This design was run with modified .lib files in place of the original ASAP7 PDK's. Gate delays, capacitances and power were changed (see the excerpt below), so these are not the results of the original ASAP7. The PDK's .lef, .gds and wire RC files are unchanged.

File: src/rtl/countdown_timer_ctrl_pkg.sv
// countdown_defs: shared definitions for the countdown timer slice.
//   BIT_DEF     - default width of the main count / load value
//   PRE_BIT_DEF - default width of the prescaler
//   state_t     - controller state encoding
package countdown_defs;

  localparam int unsigned BIT_DEF     = 8;
  localparam int unsigned PRE_BIT_DEF = 4;

  typedef enum logic [1:0] {
    ST_IDLE  = 2'b00,
    ST_RUN   = 2'b01,
    ST_PAUSE = 2'b10,
    ST_DONE  = 2'b11
  } state_t;

endpackage

File: src/rtl/countdown_timer_ctrl_if.sv
// countdown_timer_ctrl_if: control/status bundle between a control source
// (master) and the countdown timer controller (slave).
//   start/stop        - one-cycle requests
//   pause             - level hold
//   auto_reload       - 1 = periodic, 0 = one-shot (sampled at start)
//   load_val/prescale - count and tick divider (sampled at start)
//   count/busy/done/tc_pulse - registered status returned by the timer
interface countdown_timer_ctrl_if #(
  parameter int unsigned BIT     = countdown_defs::BIT_DEF,
  parameter int unsigned PRE_BIT = countdown_defs::PRE_BIT_DEF
);
  logic               start;
  logic               stop;
  logic               pause;
  logic               auto_reload;
  logic [BIT-1:0]     load_val;
  logic [PRE_BIT-1:0] prescale;
  logic [BIT-1:0]     count;
  logic               busy;
  logic               done;
  logic               tc_pulse;

  modport master (
    output start, stop, pause, auto_reload, load_val, prescale,
    input  count, busy, done, tc_pulse
  );

  modport slave (
    input  start, stop, pause, auto_reload, load_val, prescale,
    output count, busy, done, tc_pulse
  );
endinterface

File: src/rtl/countdown_timer_ctrl_ld_down_counter.sv
// ld_down_counter: loadable, enabled down counter with async active-low reset.
//   clk, reset_n - clock and asynchronous reset (q clears to 0)
//   load, d      - load d into q (has priority over en)
//   en           - decrement q by one
//   q            - current value
//   is_one       - q == 1
module ld_down_counter #(
  parameter int unsigned BIT = 8
) (
  input  logic           clk,
  input  logic           reset_n,
  input  logic           load,
  input  logic           en,
  input  logic [BIT-1:0] d,
  output logic [BIT-1:0] q,
  output logic           is_one
);

  always_ff @(posedge clk or negedge reset_n) begin
    if (!reset_n) begin
      q <= '0;
    end else if (load) begin
      q <= d;
    end else if (en) begin
      q <= q - BIT'(1);
    end
  end

  assign is_one = (q == BIT'(1));

endmodule

File: src/rtl/countdown_timer_ctrl.sv
// countdown_timer_ctrl: sequencing controller for a prescaled down-counter.
//   clk     - rising-edge clock
//   reset_n - asynchronous active-low reset
//   bus     - slave side of countdown_timer_ctrl_if (start/stop/pause,
//             config inputs; count/busy/done/tc_pulse outputs)
// Holds the IDLE/RUN/PAUSE/DONE FSM, the configuration latched at start and
// the terminal-count pulse register; two ld_down_counter instances form the
// main count and the prescaler.
module countdown_timer_ctrl
  import countdown_defs::*;
#(
  parameter int unsigned BIT     = BIT_DEF,
  parameter int unsigned PRE_BIT = PRE_BIT_DEF
) (
  input logic                   clk,
  input logic                   reset_n,
  countdown_timer_ctrl_if.slave bus
);

  state_t             state, state_n;
  logic [BIT-1:0]     load_r;
  logic [PRE_BIT-1:0] pre_r;
  logic               ar_r;
  logic               tc_r, tc_n;
  logic               cfg_we;

  logic               cnt_load, cnt_en, cnt_one;
  logic [BIT-1:0]     cnt_d, cnt_q;
  logic               pre_load, pre_en, pre_one;
  logic [PRE_BIT-1:0] pre_d, pre_q;
  logic               tick;

  ld_down_counter #(.BIT(BIT)) u_main_cnt (
    .clk    (clk),
    .reset_n(reset_n),
    .load   (cnt_load),
    .en     (cnt_en),
    .d      (cnt_d),
    .q      (cnt_q),
    .is_one (cnt_one)
  );

  ld_down_counter #(.BIT(PRE_BIT)) u_prescaler (
    .clk    (clk),
    .reset_n(reset_n),
    .load   (pre_load),
    .en     (pre_en),
    .d      (pre_d),
    .q      (pre_q),
    .is_one (pre_one)
  );

  assign tick = (pre_q == '0);

  always_ff @(posedge clk or negedge reset_n) begin
    if (!reset_n) begin
      state  <= ST_IDLE;
      tc_r   <= 1'b0;
      load_r <= '0;
      pre_r  <= '0;
      ar_r   <= 1'b0;
    end else begin
      state <= state_n;
      tc_r  <= tc_n;
      if (cfg_we) begin
        load_r <= bus.load_val;
        pre_r  <= bus.prescale;
        ar_r   <= bus.auto_reload;
      end
    end
  end

  always_comb begin
    state_n  = state;
    tc_n     = 1'b0;
    cfg_we   = 1'b0;
    cnt_load = 1'b0;
    cnt_en   = 1'b0;
    cnt_d    = load_r;
    pre_load = 1'b0;
    pre_en   = 1'b0;
    pre_d    = pre_r;

    if (bus.stop) begin
      state_n  = ST_IDLE;
      cnt_load = 1'b1;
      cnt_d    = '0;
      pre_load = 1'b1;
      pre_d    = '0;
    end else begin
      unique case (state)
        ST_IDLE, ST_DONE: begin
          if (bus.start) begin
            cfg_we   = 1'b1;
            cnt_load = 1'b1;
            cnt_d    = bus.load_val;
            pre_load = 1'b1;
            pre_d    = bus.prescale;
            // A zero load expires on the start edge itself.
            if (bus.load_val == '0) begin
              state_n = ST_DONE;
              tc_n    = 1'b1;
            end else begin
              state_n = ST_RUN;
            end
          end
        end
        ST_RUN: begin
          if (bus.pause) begin
            state_n = ST_PAUSE;
          end else if (!tick) begin
            pre_en = 1'b1;
          end else begin
            pre_load = 1'b1;
            if (cnt_one) begin
              tc_n = 1'b1;
              if (ar_r) begin
                cnt_load = 1'b1;
              end else begin
                // 1 -> 0 via the decrement path ends the one-shot.
                cnt_en  = 1'b1;
                state_n = ST_DONE;
              end
            end else begin
              cnt_en = 1'b1;
            end
          end
        end
        ST_PAUSE: begin
          if (!bus.pause) begin
            state_n = ST_RUN;
          end
        end
        default: state_n = ST_IDLE;
      endcase
    end
  end

  // A prescaler sitting at one must reach zero on an uninterrupted RUN edge.
  a_pre_one_to_zero: assert property (@(posedge clk) disable iff (!reset_n)
    (state == ST_RUN && !bus.pause && !bus.stop && pre_one) |=> (pre_q == '0));

  assign bus.count    = cnt_q;
  assign bus.busy     = (state == ST_RUN) || (state == ST_PAUSE);
  assign bus.done     = (state == ST_DONE);
  assign bus.tc_pulse = tc_r;

endmodule

File: src/flat_wrapper.sv
// flat-port wrapper written by rule: the top's interface ports become plain ports
module countdown_timer_ctrl_flat import countdown_defs::*;
#(
  parameter int unsigned BIT     = BIT_DEF,
  parameter int unsigned PRE_BIT = PRE_BIT_DEF
)
  (clk, reset_n, bus_start, bus_stop, bus_pause, bus_auto_reload, bus_load_val, bus_prescale, bus_count, bus_busy, bus_done, bus_tc_pulse);
  countdown_timer_ctrl_if #(.BIT(BIT), .PRE_BIT(PRE_BIT)) bus_i ();
  input logic clk;
  input logic reset_n;
  input wire logic [$bits(bus_i.start)-1:0] bus_start;
  input wire logic [$bits(bus_i.stop)-1:0] bus_stop;
  input wire logic [$bits(bus_i.pause)-1:0] bus_pause;
  input wire logic [$bits(bus_i.auto_reload)-1:0] bus_auto_reload;
  input wire logic [$bits(bus_i.load_val)-1:0] bus_load_val;
  input wire logic [$bits(bus_i.prescale)-1:0] bus_prescale;
  output wire logic [$bits(bus_i.count)-1:0] bus_count;
  output wire logic [$bits(bus_i.busy)-1:0] bus_busy;
  output wire logic [$bits(bus_i.done)-1:0] bus_done;
  output wire logic [$bits(bus_i.tc_pulse)-1:0] bus_tc_pulse;
  assign bus_i.start = bus_start;
  assign bus_i.stop = bus_stop;
  assign bus_i.pause = bus_pause;
  assign bus_i.auto_reload = bus_auto_reload;
  assign bus_i.load_val = bus_load_val;
  assign bus_i.prescale = bus_prescale;
  assign bus_count = bus_i.count;
  assign bus_busy = bus_i.busy;
  assign bus_done = bus_i.done;
  assign bus_tc_pulse = bus_i.tc_pulse;
  countdown_timer_ctrl #(.BIT(BIT), .PRE_BIT(PRE_BIT)) u_core (.clk(clk), .reset_n(reset_n), .bus(bus_i));
endmodule
File: config.mk
export PLATFORM = asap7
export DESIGN_NAME = countdown_timer_ctrl_flat
export DESIGN_NICKNAME = d
export VERILOG_FILES = /design/src/rtl/countdown_timer_ctrl_pkg.sv /design/src/rtl/countdown_timer_ctrl_if.sv /design/src/rtl/countdown_timer_ctrl_ld_down_counter.sv /design/src/rtl/countdown_timer_ctrl.sv /design/src/flat_wrapper.sv
export SDC_FILE = /design/constraint.sdc
export NUM_CORES = 1
export LEC_CHECK = 0
export ABC_AREA = 0
export BUFFER_PORTS_ARGS = -buffer_cell BUFx4_ASAP7_75t_R
export CORE_AREA = 1 1 8.2 8.4
export CORNER = TC
export CTS_CLUSTER_DIAMETER = 5
export DETAILED_ROUTE_END_ITERATION = 7
export DIE_AREA = 0 0 9.2 9.4
export PLACE_DENSITY_LB_ADDON = 0.1
export SLEW_MARGIN = 20
export SYNTH_ARGS = -nofsm -noshare
export SYNTH_HDL_FRONTEND = slang
export SYNTH_SLANG_ARGS = --single-unit
export TC_NLDM_LIB_FILES = /design/modified/asap7sc7p5t_AO_RVT_TT_nldm_211120.lib /design/modified/asap7sc7p5t_INVBUF_RVT_TT_nldm_220122.lib /design/modified/asap7sc7p5t_OA_RVT_TT_nldm_211120.lib /design/modified/asap7sc7p5t_SIMPLE_RVT_TT_nldm_211120.lib /design/modified/asap7sc7p5t_SEQ_RVT_TT_nldm_220123.lib
File: constraint.sdc
# times in ps, capacitances in fF
create_clock -name clk -period 655 [get_ports clk]
set_input_delay 65.5 -clock clk [delete_from_list [all_inputs] [get_ports clk]]
set_output_delay 65.5 -clock clk [all_outputs]
set_load 1 [all_outputs]
File: asap7_excerpts/config.mk
# Some lines of asap7/config.mk
# A value set with ?= is a default, which the design's own settings replace.
export DONT_USE_CELLS          = *x1p*_ASAP7* *xp*_ASAP7*
export DONT_USE_CELLS          += SDF* ICG*
export PLACE_DENSITY ?= 0.60
export MIN_ROUTING_LAYER       ?= M2
export MIN_CLK_ROUTING_LAYER   ?= M4
export MAX_ROUTING_LAYER       ?= M7
File: asap7_excerpts/tech.lef
# Some lines of asap7/lef/asap7_tech_1x_201209.lef
LAYER M1
  TYPE ROUTING ;
  DIRECTION VERTICAL ;
  PITCH 0.036 ;
  WIDTH 0.018 ;
END M1
LAYER M2
  TYPE ROUTING ;
  DIRECTION HORIZONTAL ;
  WIDTH 0.018 ;
  PITCH 0.045 0.036 ;
END M2
LAYER M3
  TYPE ROUTING ;
  DIRECTION VERTICAL ;
  PITCH 0.036 ;
  WIDTH 0.018 ;
END M3
LAYER M4
  TYPE ROUTING ;
  DIRECTION HORIZONTAL ;
  PITCH 0.048 ;
  WIDTH 0.024 ;
END M4
LAYER M5
  TYPE ROUTING ;
  DIRECTION VERTICAL ;
  PITCH 0.048 ;
  WIDTH 0.024 ;
END M5
LAYER M6
  TYPE ROUTING ;
  DIRECTION HORIZONTAL ;
  PITCH 0.064 ;
  WIDTH 0.032 ;
END M6
LAYER M7
  TYPE ROUTING ;
  DIRECTION VERTICAL ;
  PITCH 0.064 ;
  WIDTH 0.032 ;
  TYPE ROUTING ;
  DIRECTION VERTICAL ;
END M7
# Some lines of asap7/lef/asap7sc7p5t_28_R_1x_220121a.lef
SITE asap7sc7p5t
  CLASS CORE ;
  SIZE 0.054 BY 0.270 ;
END asap7sc7p5t
File: asap7_excerpts/setRC.tcl
# Some lines of asap7/setRC.tcl
# kohm/um and fF/um, for estimates until the routed wires are extracted.
set_layer_rc -layer M2 -resistance 4.62311E-02 -capacitance 1.84542E-01
set_layer_rc -layer M3 -resistance 3.63251E-02 -capacitance 1.53955E-01
set_layer_rc -layer M4 -resistance 2.03083E-02 -capacitance 1.89434E-01
set_layer_rc -layer M5 -resistance 1.93005E-02 -capacitance 1.71593E-01
set_layer_rc -layer M6 -resistance 1.18619E-02 -capacitance 1.76146E-01
set_layer_rc -layer M7 -resistance 1.25311E-02 -capacitance 1.47030E-01
set_wire_rc -signal -resistance 3.23151E-02 -capacitance 1.73323E-01
set_wire_rc -clock -resistance 5.13971E-02 -capacitance 1.44549E-01
File: asap7_excerpts/modified/cells.lib
/* modified .lib (not the original values) */
/* Excerpt of the modified library that the flow read. Cells: for some kinds of gate, the type with
   the most instances after synthesis (run 1). Some cells of the worst setup path after synthesis
   (run 1) are included. Delay tables are given for some arcs of that path, cut to the rows and
   columns near its slews and loads. Where several tables fit an arc's edges, the slowest sets its
   delay; tables that set no delay on this path are left out. The other tables are samples, cut to
   their first index points. All files have the units and conditions of the first. Everything else
   is left out. */
/* /design/modified/asap7sc7p5t_AO_RVT_TT_nldm_211120.lib (modified) */
library (asap7sc7p5t_AO_RVT_TT_nldm_211120) {
  delay_model : table_lookup;
  capacitive_load_unit (1,ff);
  leakage_power_unit : "1pW";
  time_unit : "1ps";
  voltage_unit : "1V";
  nom_voltage : 0.7;
  lu_table_template (delay_template_7x7_x1) {
    variable_1 : input_net_transition;
    variable_2 : total_output_net_capacitance;
  }
  power_lut_template (power_template_7x7_x1) {
    variable_1 : input_transition_time;
    variable_2 : total_output_net_capacitance;
  }
  cell (AO21x1_ASAP7_75t_R) {
    area : 0.08748;
    leakage_power () {
      value : 98.2797;
    }
    pin (Y) {
      direction : output;
      function : "(A1 * A2) + (B)";
      timing () {
        related_pin : "A2";
        timing_sense : positive_unate;
        timing_type : combinational;
        cell_fall (delay_template_7x7_x1) {
          index_1 ("10, 20, 40");
          index_2 ("0.72, 1.44, 2.88");
          values ( \
            "29.6685, 34.0779, 41.5618", \
            "34.0744, 38.4716, 46.0891", \
            "41.2831, 45.8691, 53.7518" \
          );
        }
      }
      internal_power () {
        related_pin : "B";
        when : "(!A1 * !A2)";
        rise_power (power_template_7x7_x1) {
          index_1 ("5, 10, 20");
          index_2 ("0.72, 1.44");
          values ( \
            "0.172833, 0.179765", \
            "0.16572, 0.17226", \
            "0.15875, 0.164262" \
          );
        }
      }
    }
    pin (A1) {
      direction : input;
      capacitance : 0.583826;
    }
    pin (A2) {
      direction : input;
      capacitance : 0.598521;
    }
    pin (B) {
      direction : input;
      capacitance : 0.599274;
    }
  }
}
/* /design/modified/asap7sc7p5t_INVBUF_RVT_TT_nldm_220122.lib (modified) */
library (asap7sc7p5t_INVBUF_RVT_TT_nldm_211120) {
  lu_table_template (delay_template_7x7_x1) {
    variable_1 : input_net_transition;
    variable_2 : total_output_net_capacitance;
  }
  cell (BUFx6f_ASAP7_75t_R) {
    area : 0.1458;
    leakage_power () {
      value : 351.974;
    }
    pin (Y) {
      direction : output;
      function : "A";
      timing () {
        related_pin : "A";
        timing_sense : positive_unate;
        timing_type : combinational;
        cell_fall (delay_template_7x7_x1) {
          index_1 ("20, 40, 80");
          index_2 ("2.88, 5.76, 11.52, 23.04");
          values ( \
            "28.7015, 31.6965, 36.783, 45.8355", \
            "36.8195, 39.9631, 45.2263, 54.353", \
            "48.031, 51.453, 56.9358, 66.2989" \
          );
        }
      }
    }
    pin (A) {
      direction : input;
      capacitance : 1.45547;
    }
  }
  cell (INVx1_ASAP7_75t_R) {
    area : 0.04374;
    leakage_power () {
      value : 55.7631;
    }
    pin (Y) {
      direction : output;
      function : "!A";
      timing () {
        related_pin : "A";
        timing_sense : negative_unate;
        timing_type : combinational;
        cell_rise (delay_template_7x7_x1) {
          index_1 ("5, 10");
          index_2 ("0.72, 1.44, 2.88");
          values ( \
            "5.80201, 8.26665, 13.0834", \
            "7.30746, 9.75736, 14.5428" \
          );
        }
      }
    }
    pin (A) {
      direction : input;
      capacitance : 0.613729;
    }
  }
}
/* /design/modified/asap7sc7p5t_OA_RVT_TT_nldm_211120.lib (modified) */
library (asap7sc7p5t_OA_RVT_TT_nldm_211120) {
  lu_table_template (delay_template_7x7_x1) {
    variable_1 : input_net_transition;
    variable_2 : total_output_net_capacitance;
  }
  power_lut_template (power_template_7x7_x1) {
    variable_1 : input_transition_time;
    variable_2 : total_output_net_capacitance;
  }
  cell (OAI21x1_ASAP7_75t_R) {
    area : 0.11664;
    leakage_power () {
      value : 105.064;
    }
    pin (Y) {
      direction : output;
      function : "(!A1 * !A2) + (!B)";
      timing () {
        related_pin : "A1";
        timing_sense : negative_unate;
        timing_type : combinational;
        cell_rise (delay_template_7x7_x1) {
          index_1 ("5, 10");
          index_2 ("0.72, 1.44");
          values ( \
            "13.3278, 17.004", \
            "15.2847, 18.9978" \
          );
        }
      }
      internal_power () {
        related_pin : "B";
        when : "(!A1 * A2)";
        rise_power (power_template_7x7_x1) {
          index_1 ("5, 10");
          index_2 ("0.72, 1.44, 2.88");
          values ( \
            "0.496423, 0.501755, 0.510323", \
            "0.481964, 0.49162, 0.49513" \
          );
        }
      }
    }
    pin (A1) {
      direction : input;
      capacitance : 1.36825;
    }
    pin (A2) {
      direction : input;
      capacitance : 1.17157;
    }
    pin (B) {
      direction : input;
      capacitance : 1.53835;
    }
  }
}
/* /design/modified/asap7sc7p5t_SIMPLE_RVT_TT_nldm_211120.lib (modified) */
library (asap7sc7p5t_SIMPLE_RVT_TT_nldm_211120) {
  lu_table_template (delay_template_7x7_x1) {
    variable_1 : input_net_transition;
    variable_2 : total_output_net_capacitance;
  }
  cell (AND3x1_ASAP7_75t_R) {
    area : 0.08748;
    leakage_power () {
      value : 117.889;
    }
    pin (Y) {
      direction : output;
      function : "(A * B * C)";
      timing () {
        related_pin : "A";
        timing_sense : positive_unate;
        timing_type : combinational;
        cell_rise (delay_template_7x7_x1) {
          index_1 ("5, 10, 20");
          index_2 ("0.72, 1.44, 2.88");
          values ( \
            "23.2174, 27.2267, 34.0835", \
            "24.5909, 28.6504, 35.4284", \
            "27.629, 31.5718, 38.4165" \
          );
        }
      }
    }
    pin (A) {
      direction : input;
      capacitance : 0.796169;
    }
    pin (B) {
      direction : input;
      capacitance : 0.74657;
    }
    pin (C) {
      direction : input;
      capacitance : 0.745591;
    }
  }
  cell (NAND2x1_ASAP7_75t_R) {
    area : 0.08748;
    leakage_power () {
      value : 83.9367;
    }
    pin (Y) {
      direction : output;
      function : "(!A) + (!B)";
      timing () {
        related_pin : "B";
        timing_sense : negative_unate;
        timing_type : combinational;
        cell_rise (delay_template_7x7_x1) {
          index_1 ("5, 10, 20, 40");
          index_2 ("0.72, 1.44");
          values ( \
            "12.7127, 17.3387", \
            "15.3446, 19.8846", \
            "20.0957, 25.3376", \
            "26.8416, 33.9936" \
          );
        }
      }
    }
    pin (A) {
      direction : input;
      capacitance : 1.35655;
    }
    pin (B) {
      direction : input;
      capacitance : 1.35675;
    }
  }
  cell (NOR2x1_ASAP7_75t_R) {
    area : 0.08748;
    leakage_power () {
      value : 64.8296;
    }
    pin (Y) {
      direction : output;
      function : "(!A * !B)";
      timing () {
        related_pin : "A";
        timing_sense : negative_unate;
        timing_type : combinational;
        cell_rise (delay_template_7x7_x1) {
          index_1 ("5, 10");
          index_2 ("0.72, 1.44");
          values ( \
            "7.40693, 9.64603", \
            "8.60691, 10.8637" \
          );
        }
      }
    }
    pin (A) {
      direction : input;
      capacitance : 1.41192;
    }
    pin (B) {
      direction : input;
      capacitance : 1.43422;
    }
  }
  cell (OR2x2_ASAP7_75t_R) {
    area : 0.08748;
    pin (Y) {
      direction : output;
      function : "(A) + (B)";
      timing () {
        related_pin : "A";
        timing_sense : positive_unate;
        timing_type : combinational;
        cell_fall (delay_template_7x7_x1) {
          index_1 ("5, 10, 20");
          index_2 ("1.44, 2.88");
          values ( \
            "21.1955, 24.3202", \
            "22.4465, 25.5619", \
            "24.8152, 27.9325" \
          );
        }
      }
    }
    pin (A) {
      direction : input;
      capacitance : 0.526986;
    }
    pin (B) {
      direction : input;
      capacitance : 0.541595;
    }
  }
  cell (OR3x1_ASAP7_75t_R) {
    area : 0.08748;
    leakage_power () {
      value : 76.0656;
    }
    pin (Y) {
      direction : output;
      function : "(A) + (B) + (C)";
    }
    pin (A) {
      direction : input;
      capacitance : 0.615169;
    }
    pin (B) {
      direction : input;
      capacitance : 0.575184;
    }
    pin (C) {
      direction : input;
      capacitance : 0.575482;
    }
  }
  cell (TIEHIx1_ASAP7_75t_R) {
    area : 0.04374;
    leakage_power () {
      value : 0.920675;
    }
    pin (H) {
      direction : output;
      function : "1";
    }
  }
  cell (XNOR2x1_ASAP7_75t_R) {
    area : 0.17496;
    leakage_power () {
      value : 164.967;
    }
    pin (Y) {
      direction : output;
      function : "(A * B) + (!A * !B)";
      timing () {
        related_pin : "B";
        timing_sense : positive_unate;
        timing_type : combinational;
        when : "A";
        cell_fall (delay_template_7x7_x1) {
          index_1 ("10, 20, 40, 80");
          index_2 ("0.72, 1.44, 2.88");
          values ( \
            "17.642, 19.8691, 23.9712", \
            "20.8803, 23.111, 27.202", \
            "26.2161, 28.4879, 32.6629", \
            "33.5905, 35.9411, 40.1444" \
          );
        }
      }
    }
    pin (A) {
      direction : input;
      capacitance : 2.32493;
    }
    pin (B) {
      direction : input;
      capacitance : 2.32002;
    }
  }
}
/* /design/modified/asap7sc7p5t_SEQ_RVT_TT_nldm_220123.lib (modified) */
library (asap7sc7p5t_SEQ_RVT_TT_nldm_220123) {
  lu_table_template (delay_template_7x7) {
    variable_1 : input_net_transition;
    variable_2 : total_output_net_capacitance;
  }
  power_lut_template (passive_power_template_7x1) {
    variable_1 : input_transition_time;
  }
  cell (DFFASRHQNx1_ASAP7_75t_R) {
    area : 0.37908;
    leakage_power () {
      value : 334.724;
    }
    pin (QN) {
      direction : output;
      function : "IQN";
      timing () {
        related_pin : "CLK";
        timing_sense : non_unate;
        timing_type : rising_edge;
        cell_fall (delay_template_7x7) {
          index_1 ("5, 10");
          index_2 ("1.44, 2.88, 5.76");
          values ( \
            "69.7596, 80.6593, 96.7744", \
            "71.8295, 82.7345, 98.8494" \
          );
        }
      }
    }
    pin (CLK) {
      direction : input;
      capacitance : 0.555479;
      internal_power () {
        when : "(!D * !RESETN * !SETN * !QN)";
        rise_power (passive_power_template_7x1) {
          index_1 ("5, 10");
          values ( \
            "0.296386, 0.29316" \
          );
        }
      }
    }
    pin (D) {
      direction : input;
      capacitance : 0.674015;
    }
    pin (RESETN) {
      direction : input;
      capacitance : 0.887748;
    }
    pin (SETN) {
      direction : input;
      capacitance : 1.29534;
    }
    ff (IQN,IQNN) {
      clear : "!SETN";
      clocked_on : "CLK";
      next_state : "!D";
      preset : "!RESETN";
    }
  }
}
The following results are with the modified .lib, not the original.
### After elaboration in Yosys (flattened, before gate mapping)

Cells that the tools add are included.

| storage, ports and cells | value |
|---|---|
| flip-flop bits (word level) | 28 |
| output and inout port bits | 11 |

| operators by class | value |
|---|---|
| $add $sub $neg | 2 |
| equality and inequality tests | 9 |
| muxes and demuxes | 49 |
| reduce and logical (&&, ||, !) cells | 8 |

Operator list:

| operator | number |
|---|---|
| $mux W8 | 5 |
| $mux W1 | 27 |
| $mux W4 | 5 |
| $mux W2 | 8 |
| $eq A8 B1 Y1 const B | 1 |
| $logic_not A8 Y1 | 1 |
| $ne A4 B3 Y1 const B | 2 |
| $sub A8 B1 Y8 const B | 1 |
| $ne A3 B3 Y1 const B | 2 |
| $pmux W1 S2 | 3 |
| $pmux W2 S3 | 1 |
| $reduce_and A5 Y1 | 1 |
| $eq A2 B2 Y1 const B | 2 |
| $logic_not A4 Y1 | 1 |
| $ne A4 B4 Y1 const B | 1 |
| $reduce_bool A2 Y1 | 2 |
| $sub A4 B1 Y4 const B | 1 |
| $eq A2 B1 Y1 const B | 1 |
| $logic_not A2 Y1 | 1 |
| $reduce_or A2 Y1 | 1 |
| $logic_or A1 B1 Y1 | 1 |

### Longest topological paths before layout

Gate-level depths: netlist (run 1).

| depth | value |
|---|---|
| word-level depth | 8 |
| gate-level depth with buffers | 9 |

### By module

A second synthesis (run 1) with hierarchy kept.

| second synthesis, totals | value |
|---|---|
| cell total of the unflattened synthesis | 194 |
| area, all modules | 27.148 um^2 |

Modules (own cells, without submodules):

| module | times used | cells an instance | area each (um^2) | sequential area each (um^2) |
|---|---|---|---|---|
| countdown_timer_ctrl | 1 | 111 | 15.411 | 6.065 |
| ld_down_counter at u_core.u_main_cnt | 1 | 57 | 8.034 | 3.033 |
| ld_down_counter at u_core.u_prescaler | 1 | 26 | 3.703 | 1.516 |

### Worst setup path before layout (run 1)

No wires, ideal clock.

| timing path | value |
|---|---|
| path type | register to register |
| start | register u_core.state[1] |
| end | register u_core.u_main_cnt.q[6] |
| arrival | 373.5 ps |
| slack | 253.4 ps |
| cell stages (with the launch flop) | 10 |
| cells stage by stage | DFFASRHQNx1 BUFx6f XNOR2x1 AO21x1 BUFx6f AO21x2 BUFx6f OR2x2 NAND2x1 AO22x2 |

| on the way | value |
|---|---|
| longest elaborated chain between the ends | 5 |

Ends and longest elaborated chain:

| element | line | RTL |
|---|---|---|
| from (decl) | countdown_timer_ctrl.sv:20 | `state_t state, state_n;` |
| from (signal assigned) | countdown_timer_ctrl.sv:63 | `state <= state_n;` |
| $eq A2 B2 Y1 / $logic_not A2 Y1 (equally long branches) | countdown_timer_ctrl.sv:91 | `unique case (state)` |
| $reduce_or A2 Y1 | countdown_timer_ctrl.sv:91 |  |
| $pmux W1 S2 / $mux W8 (equally long branches) | countdown_timer_ctrl.sv:91 |  |
| $mux W1 / $mux W8 (equally long branches) | countdown_timer_ctrl.sv:84 | `if (bus.stop) begin` |
| $mux W8 / $reduce_bool A2 Y1 (equally long branches) | -- |  |
| to (signal assigned) | countdown_timer_ctrl_ld_down_counter.sv:25 | `q <= q - BIT'(1);` |
| to (decl) | countdown_timer_ctrl_ld_down_counter.sv:15 | `output logic [BIT-1:0] q,` |

Several ways; a longest one is shown, not always the timed one.
A chain may end at the register's enable or synchronous reset.

### Worst setup path after layout (run 1)

| timing path | value |
|---|---|
| start | register u_core.state[1] |
| end | register u_core.u_main_cnt.q[5] |

Same word-level chain as after synthesis.

### The excerpt's cells in the synthesized netlist (run 1)

Instances and area:

| cell | number | area of all instances (um^2) |
|---|---|---|
| DFFASRHQNx1 | 28 | 10.614 |
| AO21x1 | 22 | 1.925 |
| INVx1 | 22 | 0.962 |
| NAND2x1 | 13 | 1.137 |
| OAI21x1 | 12 | 1.400 |
| AND3x1 | 11 | 0.962 |
| NOR2x1 | 10 | 0.875 |
| OR3x1 | 5 | 0.437 |
| BUFx6f | 3 | 0.437 |
| OR2x2 | 2 | 0.175 |
| XNOR2x1 | 1 | 0.175 |
| TIEHIx1 | 1 | 0.044 |
| types not in the excerpt (16) | 48 | 5.380 |
| all cells | 178 | 24.524 |

### Worst setup path after synthesis (run 1), arc by arc

No wires, ideal clock.

| start of the path | value |
|---|---|
| path type | register to register |
| launch clock arrival | 0.0 ps |

Arc by arc:

| cell | pins | edges | slew at the input (ps) | fanout | load capacitance (fF) | arc delay (ps) | output arrival (ps) |
|---|---|---|---|---|---|---|---|
| DFFASRHQNx1 | CLK -> QN | rise -> fall | 0.0 | 1 | 1.46 | 67.8 | 67.8 |
| BUFx6f | A -> Y | fall -> fall | 33.4 | 10 | 9.58 | 40.7 | 108.5 |
| XNOR2x1 | B -> Y | fall -> fall | 21.8 | 4 | 2.66 | 27.1 | 135.6 |
| AO21x1 | A2 -> Y | fall -> fall | 27.8 | 1 | 1.46 | 41.4 | 177.0 |
| BUFx6f | A -> Y | fall -> fall | 21.7 | 7 | 5.60 | 32.2 | 209.3 |
| AO21x2 | B -> Y | fall -> fall | 15.2 | 5 | 3.61 | 48.1 | 257.3 |
| BUFx6f | A -> Y | fall -> fall | 27.2 | 10 | 7.80 | 36.5 | 293.8 |
| OR2x2 | A -> Y | fall -> fall | 18.9 | 2 | 1.79 | 25.3 | 319.1 |
| NAND2x1 | B -> Y | fall -> rise | 11.3 | 1 | 0.58 | 15.1 | 334.1 |
| AO22x2 | A2 -> Y | rise -> rise | 26.4 | 1 | 0.67 | 39.4 | 373.5 |

| at the end point | value |
|---|---|
| arrival | 373.5 ps |
| required time | 626.9 ps |
| slack | 253.4 ps |

The following results are with the modified .lib, not the original.
==> results of run 1 <==
## per-layer routing
metal / global-route usage, % / part of all wire, %
M7: 0 / 0
M6: 0 / 0
M5: 2.59 / 4.0
M4: 1.82 / 8.3
M3: 14.7 / 52
M2: 15.1 / 35
## power groups by stage
stage               registers [mW]  logic, mW  clock network, mW
floorplan                    0.109      0.109                  0
global placement             0.113      0.129                  0
detailed placement           0.114      0.130                  0
CTS                          0.112      0.130             0.0248
global route                 0.114      0.136             0.0263
finish                       0.112      0.130             0.0239
## synth_stat cells, types with 2 or more instances
| cell type | count | area share [%] |
|---|---|---|
| OR2x2 | 2 | 0.71 |
| AOI21x1 | 5 | 2.4 |
| INVx1 | 22 | 3.9 |
| OAI21x1 | 12 | 5.7 |
| AO22x1 | 4 | 2.1 |
| AND4x1 | 6 | 2.5 |
| BUFx6f | 3 | 1.8 |
| OR4x1 | 3 | 1.2 |
| AND3x1 | 11 | 3.9 |
| OA211x2 | 3 | 1.4 |
| OA21x2 | 8 | 3.3 |
| DFFASRHQNx1 | 28 | 43 |
| AO32x1 | 5 | 2.4 |
| NOR2x1 | 10 | 3.6 |
| NAND2x1 | 13 | 4.6 |
| AO21x1 | 22 | 7.8 |
| BUFx3 | 3 | 1.1 |
| AO22x2 | 3 | 1.8 |
| AND5x1 | 2 | 0.95 |
| OR3x1 | 5 | 1.8 |
## timing repair
item / CTS / global route
setup buffers: 0 / 0
endpoints found under the setup margin: 0 / 0
hold buffers: 1 / 0
endpoints found under the hold margin: 28 / 0
## state kept, by name, summed over array words and instances (netlist names)
name / count
u_core.load_r: 8
u_core.u_main_cnt.q: 8
u_core.pre_r: 4
u_core.u_prescaler.q: 4
u_core.state: 2
u_core.ar_r: 1
u_core.bus.tc_pulse: 1
## logic make-up (layout without fill, tap and decap cells)
group           Yosys count  in the layout  share of synthesized area (%)
flops                    28             28                           43.3
xor+xnor                  1              1                          0.713
simple gates             53             53                           19.7
other cells               1             28                          0.178
buf+inv                  30             58                           7.55
compound gates           65             65                           28.6
## final cells by class
type / instances / area (sq um)
clock buffer: 3 / 0.219
inverter: 22 / 0.962
clock inverter: 1 / 0.0875
multi-input combinational: 119 / 12.0
fill: 297 / 22.1
sequential: 28 / 10.6
tap: 54 / 1.57
tie: 28 / 1.22
timing repair buffer: 32 / 3.19
## worst paths after layout
check / from / end / slack [ps] / depth (start not counted)
max in group asynchronous: reset_n / u_core.load_r[4]$_DFFE_PN0P_ / 606 / 2
min in group clk: bus_auto_reload / u_core.ar_r$_DFFE_PN0P_ / 16 / 2
worst min register to register: u_core.pre_r[3]$_DFFE_PN0P_ / u_core.pre_r[3]$_DFFE_PN0P_ / 72 / 1
worst min-delay path: reset_n / u_core.u_main_cnt.q[3]$_DFFE_PN0P_ / 15 / 2
worst max-delay path: u_core.state[1]$_DFFE_PN0P_ / u_core.u_main_cnt.q[5]$_DFFE_PN0P_ / 182 / 6
worst max register to register: u_core.state[1]$_DFFE_PN0P_ / u_core.u_main_cnt.q[5]$_DFFE_PN0P_ / 182 / 6
## stage by stage
step | util, % | power (mW)
6_report | 57.5 | 0.266
3_3_place_gp | 56.8 | 0.242
2_1_floorplan | - | 0.218
3_5_place_dp | 56.8 | 0.244
5_1_grt | 57.5 | 0.276
4_1_cts | 57.5 | 0.267
## worst reg2reg max path: cells and delay by family, from the launching register on
kind / cells / stage delay, ps
XOR/XNOR: 1 / 45
AO/OA/AOI/OAI: 4 / 265
flip-flops: 1 / 139
buffers and inverters: 1 / 9
==> summary.txt, run 1 <==
Finish
  • Share of cells above drive strength 1: 23.6%
  • Most frequent cells in the layout: 28 x BUFx4, 28 x DFFASRHQNx1, 28 x TIEHIx1
  • Antenna diodes: 0
  • Nets: 252
  • Area Growth Syn to Fin: 21.9%
  • Design area: 29.9 sq um
  • Post-Layout Cell Count: 287

Power
  • PD cells: 8880 mW/mm^2
  • Combinational Power Share: about half
  • P_sw: just over 100 uW
  • Internal power: 165 uW
  • Static Leak: 18.1 nW
  • Sequential fraction of design power: 42.1%
  • Switching Share: about two fifths
  • Clock Power Share: 9.0%
  • Peak VDD IR: roughly 0.0018 V

Clock tree
  • TritonCTS buffer count: 3
  • H-Tree Depth: 1
  • CTS root buf: BUFx2
  • Clock latency on the worst-skew pair: 78 ps
  • CTS tree: built
  • Clock sink count: 28
  • CTS max path bufs: 2
  • Worst-path clk slew: 74 ps
  • Post-CTS sizing: 0

Floorplan
  • Chip height: 9.40 microns
  • Floorplan core area: 52.0 sq um
  • FP Rows: 27
  • Die Span X: 9.20 microns
  • Die area: 86.5 sq um
  • IO Pins: 29
  • Starting density of the core: 47.2%

STA
  • Period utilization: 72.3%
  • Worst Hold Slack: 15.3 ps
  • Worst-Margin Slew: ~130 ps
  • Highest clock rate: 2.11 GHz
  • Final min period: 473 ps
  • Final Hold Fails: 0
  • Max-slew violation count: 0
  • RSZ-0062 raised after global routing: no
  • PnR worst setup slack: 182 ps
  • Sum of negative setup slack: 0 ps
  • Worst Skew: about 8.4 ps
  • Final setup viols: 0
  • Relative slew slack: 59.1%

Detailed routing
  • M4 WL: ~40 microns
  • Average wire per standard cell: roughly 1.6 microns
  • Vias/cell: 6.46
  • Wire length on M2: 167 microns
  • DRC Markers: 0
  • DRT iter0 DRCs: 39
  • Antenna Nets Post-Route: 0
  • Via count: 1853
  • First-pass DRT Iterations: 3
  • M3 routed WL: roughly 250 microns
  • WL final: 472 microns

Logic synthesis
  • Sequential share of the synthesized area: 43.3%
  • Mapped Area: 24.5 sq um
  • Mapped Cells: 178
  • Netlist cell types: 28
  • Leading register cell type out of synthesis: DFFASRHQNx1
  • Yosys warns: 1
  • Synth Register Bits: 28
  • Async SR Flop Fraction: 100%
  • Avg Synthesized Cell Area: 0.138 sq um

GRT
  • Vias in the first global route: 1754
  • Gr ovfl total: 0
  • First-pass GRT wire length: roughly 800 microns
  • Gr usage total: 7.04%
  • Largest net degree at the start of global routing: 29

Run status
  • Status: finished clean

Setup path
  • CP Capture Type: flip-flop
  • CP Max Fanout: 14
  • CP bufs+invs: 1
  • Worst-path cell chain: XNOR2x1, AO21x1, AO21x2, OA211x2, INVx1, AO32x1
  • Slowest cell on crit path: DFFASRHQNx1
  • Crit-path max cell delay: 139 ps
  • CP arrival: roughly 540 ps
  • WP data required: 718 ps
  • Kind of critical path: reg2reg
  • Worst setup SP type: flip-flop
  • Family with the most delay on the worst path: compound AO/OA/AOI/OAI gates

Place
  • Hpwl dp: roughly 380 microns
  • Placed cell area: 29.5 sq um
  • Gpl congestion: between 0.5 and 0.6
  • PortBufs: 28
  • Placed Instances: ~280
  • Pre-CTS setup slack: 188 ps

Min path
  • Worst hold path class: in2async

Run
  • Max-cap violations: 0
(Power assumes the default switching activity.)
==> run 2, diff against run 1 <==
==> constraint.sdc (replaced) <==
# times in ps, capacitances in fF
create_clock -name clk -period 468 [get_ports clk]
set_input_delay 46.8 -clock clk [delete_from_list [all_inputs] [get_ports clk]]
set_output_delay 46.8 -clock clk [all_outputs]
set_load 1 [all_outputs]
The following results are with the modified .lib, not the original.
==> summary.txt, run 2 (synthesis gave the netlist of run 1 again) <==
Run status
  • Status: finished clean

GRT
  • First-pass GRT wire length: 789 microns
  • Vias in the first global route: 1808
  • Gr usage total: 6.93%
  • Largest net degree at the start of global routing: 29
  • Gr ovfl total: 0

Place
  • Pre-CTS setup slack: 37.1 ps
  • Gpl congestion: 0.516
  • Placed cell area: 29.8 sq um
  • Hpwl dp: 364 microns
  • PortBufs: 28
  • Placed Instances: 285

STA
  • Highest clock rate: 2.23 GHz
  • Period utilization: 95.7%
  • Worst Skew: ~9.5 ps
  • RSZ-0062 raised after global routing: no
  • Final Hold Fails: 0
  • Final min period: between 400 and 500 ps
  • Worst Hold Slack: 4.33 ps
  • Worst-Margin Slew: 199 ps
  • PnR worst setup slack: 20.3 ps
  • Sum of negative setup slack: 0 ps
  • Relative slew slack: 37.8%
  • Max-slew violation count: 0
  • Final setup viols: 0

Finish
  • Post-Layout Cell Count: roughly 300
  • End-of-flow core utilization: 59.1%
  • Antenna diodes: 0
  • Design area: 30.7 sq um
  • Most frequent cells in the layout: 28 x BUFx4, 28 x DFFASRHQNx1, 28 x TIEHIx1
  • Biggest regs: u_core.load_r x8, u_core.u_main_cnt.q x8
  • Nets: about 260
  • Area Growth Syn to Fin: 25.3%
  • Share of cells above drive strength 1: 26.7%

Setup path
  • Worst setup SP type: flip-flop
  • Reg2reg start: u_core.state[0]$_DFFE_PN0P_
  • Slowest cell on crit path: DFFASRHQNx1
  • Kind of critical path: reg2reg
  • CP arrival: 508 ps
  • CP Max Fanout: 20
  • WP data required: 528 ps
  • Worst-path cell chain: XNOR2x1, AND3x1, BUFx6f, NAND2x1, OA211x2, NOR2x1, OA21x2
  • Crit path from: u_core.state[0]$_DFFE_PN0P_
  • Crit-path max cell delay: 117 ps
  • CP Capture Type: flip-flop

Detailed routing
  • First-pass DRT Iterations: 4
  • DRC Markers: 0
  • Via count: roughly 1900
  • Vias/cell: between 6 and 7
  • DRT iter0 DRCs: 18
  • WL final: 474 microns
  • Antenna Nets Post-Route: 0
  • Average wire per standard cell: 1.60 microns

Floorplan
  • Die area: 86.5 sq um
  • Die Span X: 9.20 microns
  • Floorplan core area: between 50 and 60 sq um
  • Chip height: 9.40 microns
  • FP Rows: 27
  • IO Pins: 29
  • Starting density of the core: around 47%

Power
  • Peak VDD IR: 0.00228 V
  • Static Leak: 18.9 nW
  • Design Power: 376 uW
  • PD cells: 12200 mW/mm^2

Clock tree
  • H-Tree Depth: 1
  • CTS root buf: BUFx2
  • Setup Buffers After CTS: 0
  • Clock sink count: 28
  • Worst-path clk slew: 78 ps
  • Clock latency on the worst-skew pair: 80 ps
  • Post-CTS sizing: 0
  • CTS tree: built
  • TritonCTS buffer count: 3
  • CTS max path bufs: 2

Run
  • Max-cap violations: 0

Min path
  • Worst hold path class: in2reg
  • Hold wc startpoint: bus_prescale[2]
-- run 2: cell types whose count changed in the layout (fill, tap and decap cells not counted) --
cell    change
BUFx6f      +1
BUFx2       +7
BUFx3       +2
-- run 2: per-layer routing --
metal / GRT usage, % / up-vias / wire length, microns
M2: 13.7 / 1037 / 167
M7: 0 / - / 0
M6: 0 / 0 / 0
M1: - / 729 / -
M4: 2.00 / 21 / 37
M3: 15.5 / 102 / 251
M5: 2.34 / 0 / 18
-- run 2: cell type report --
cell class                      count  area [sq um]
Fill cell                         289          21.2
Tie cell                           28          1.22
Tap cell                           54          1.57
Clock buffer                        3         0.219
Inverter                           22         0.962
Clock inverter                      1        0.0875
Sequential cell                    28          10.6
Timing Repair Buffer               42          4.02
Multi-Input combinational cell    119          12.0
-- run 2: worst paths after layout --
check,endpoint,slack (ps),cells past startpoint
setup / recovery,u_core.u_main_cnt.q[2]$_DFFE_PN0P_,20,7
hold / removal,u_core.pre_r[2]$_DFFE_PN0P_,4,3
setup reg to reg,u_core.u_main_cnt.q[2]$_DFFE_PN0P_,20,7
hold reg to reg,u_core.load_r[2]$_DFFE_PN0P_,71,1
max in group asynchronous,u_core.bus.tc_pulse$_DFF_PN0_,377,3
min in group asynchronous,u_core.u_main_cnt.q[3]$_DFFE_PN0P_,40,3
-- run 2: repair_timing --
| action | 4_1_cts | 5_1_grt |
|---|---|---|
| hold buffers | 8 | 0 |
| hold endpoints to repair | 34 | 0 |
| endpoints found under the setup margin | 0 | 0 |
-- run 2: worst max-delay path, delay by kind of cell, from the launching register on --
| family | cells | cell delay (ps) |
|---|---|---|
| flip-flops | 1 | 117 |
| AND/OR/NAND/NOR | 3 | 111 |
| AO/OA/AOI/OAI | 2 | 92 |
| buffers and inverters | 1 | 64 |
| XOR/XNOR | 1 | 39 |
-- run 2: power breakdown --
group          switching (mW)  total [mW]  internal [mW]  leakage, nW
clock network          0.0259      0.0342        0.00830        0.288
registers              0.0353       0.153          0.117         5.39
logic                  0.0813       0.189          0.107         13.3
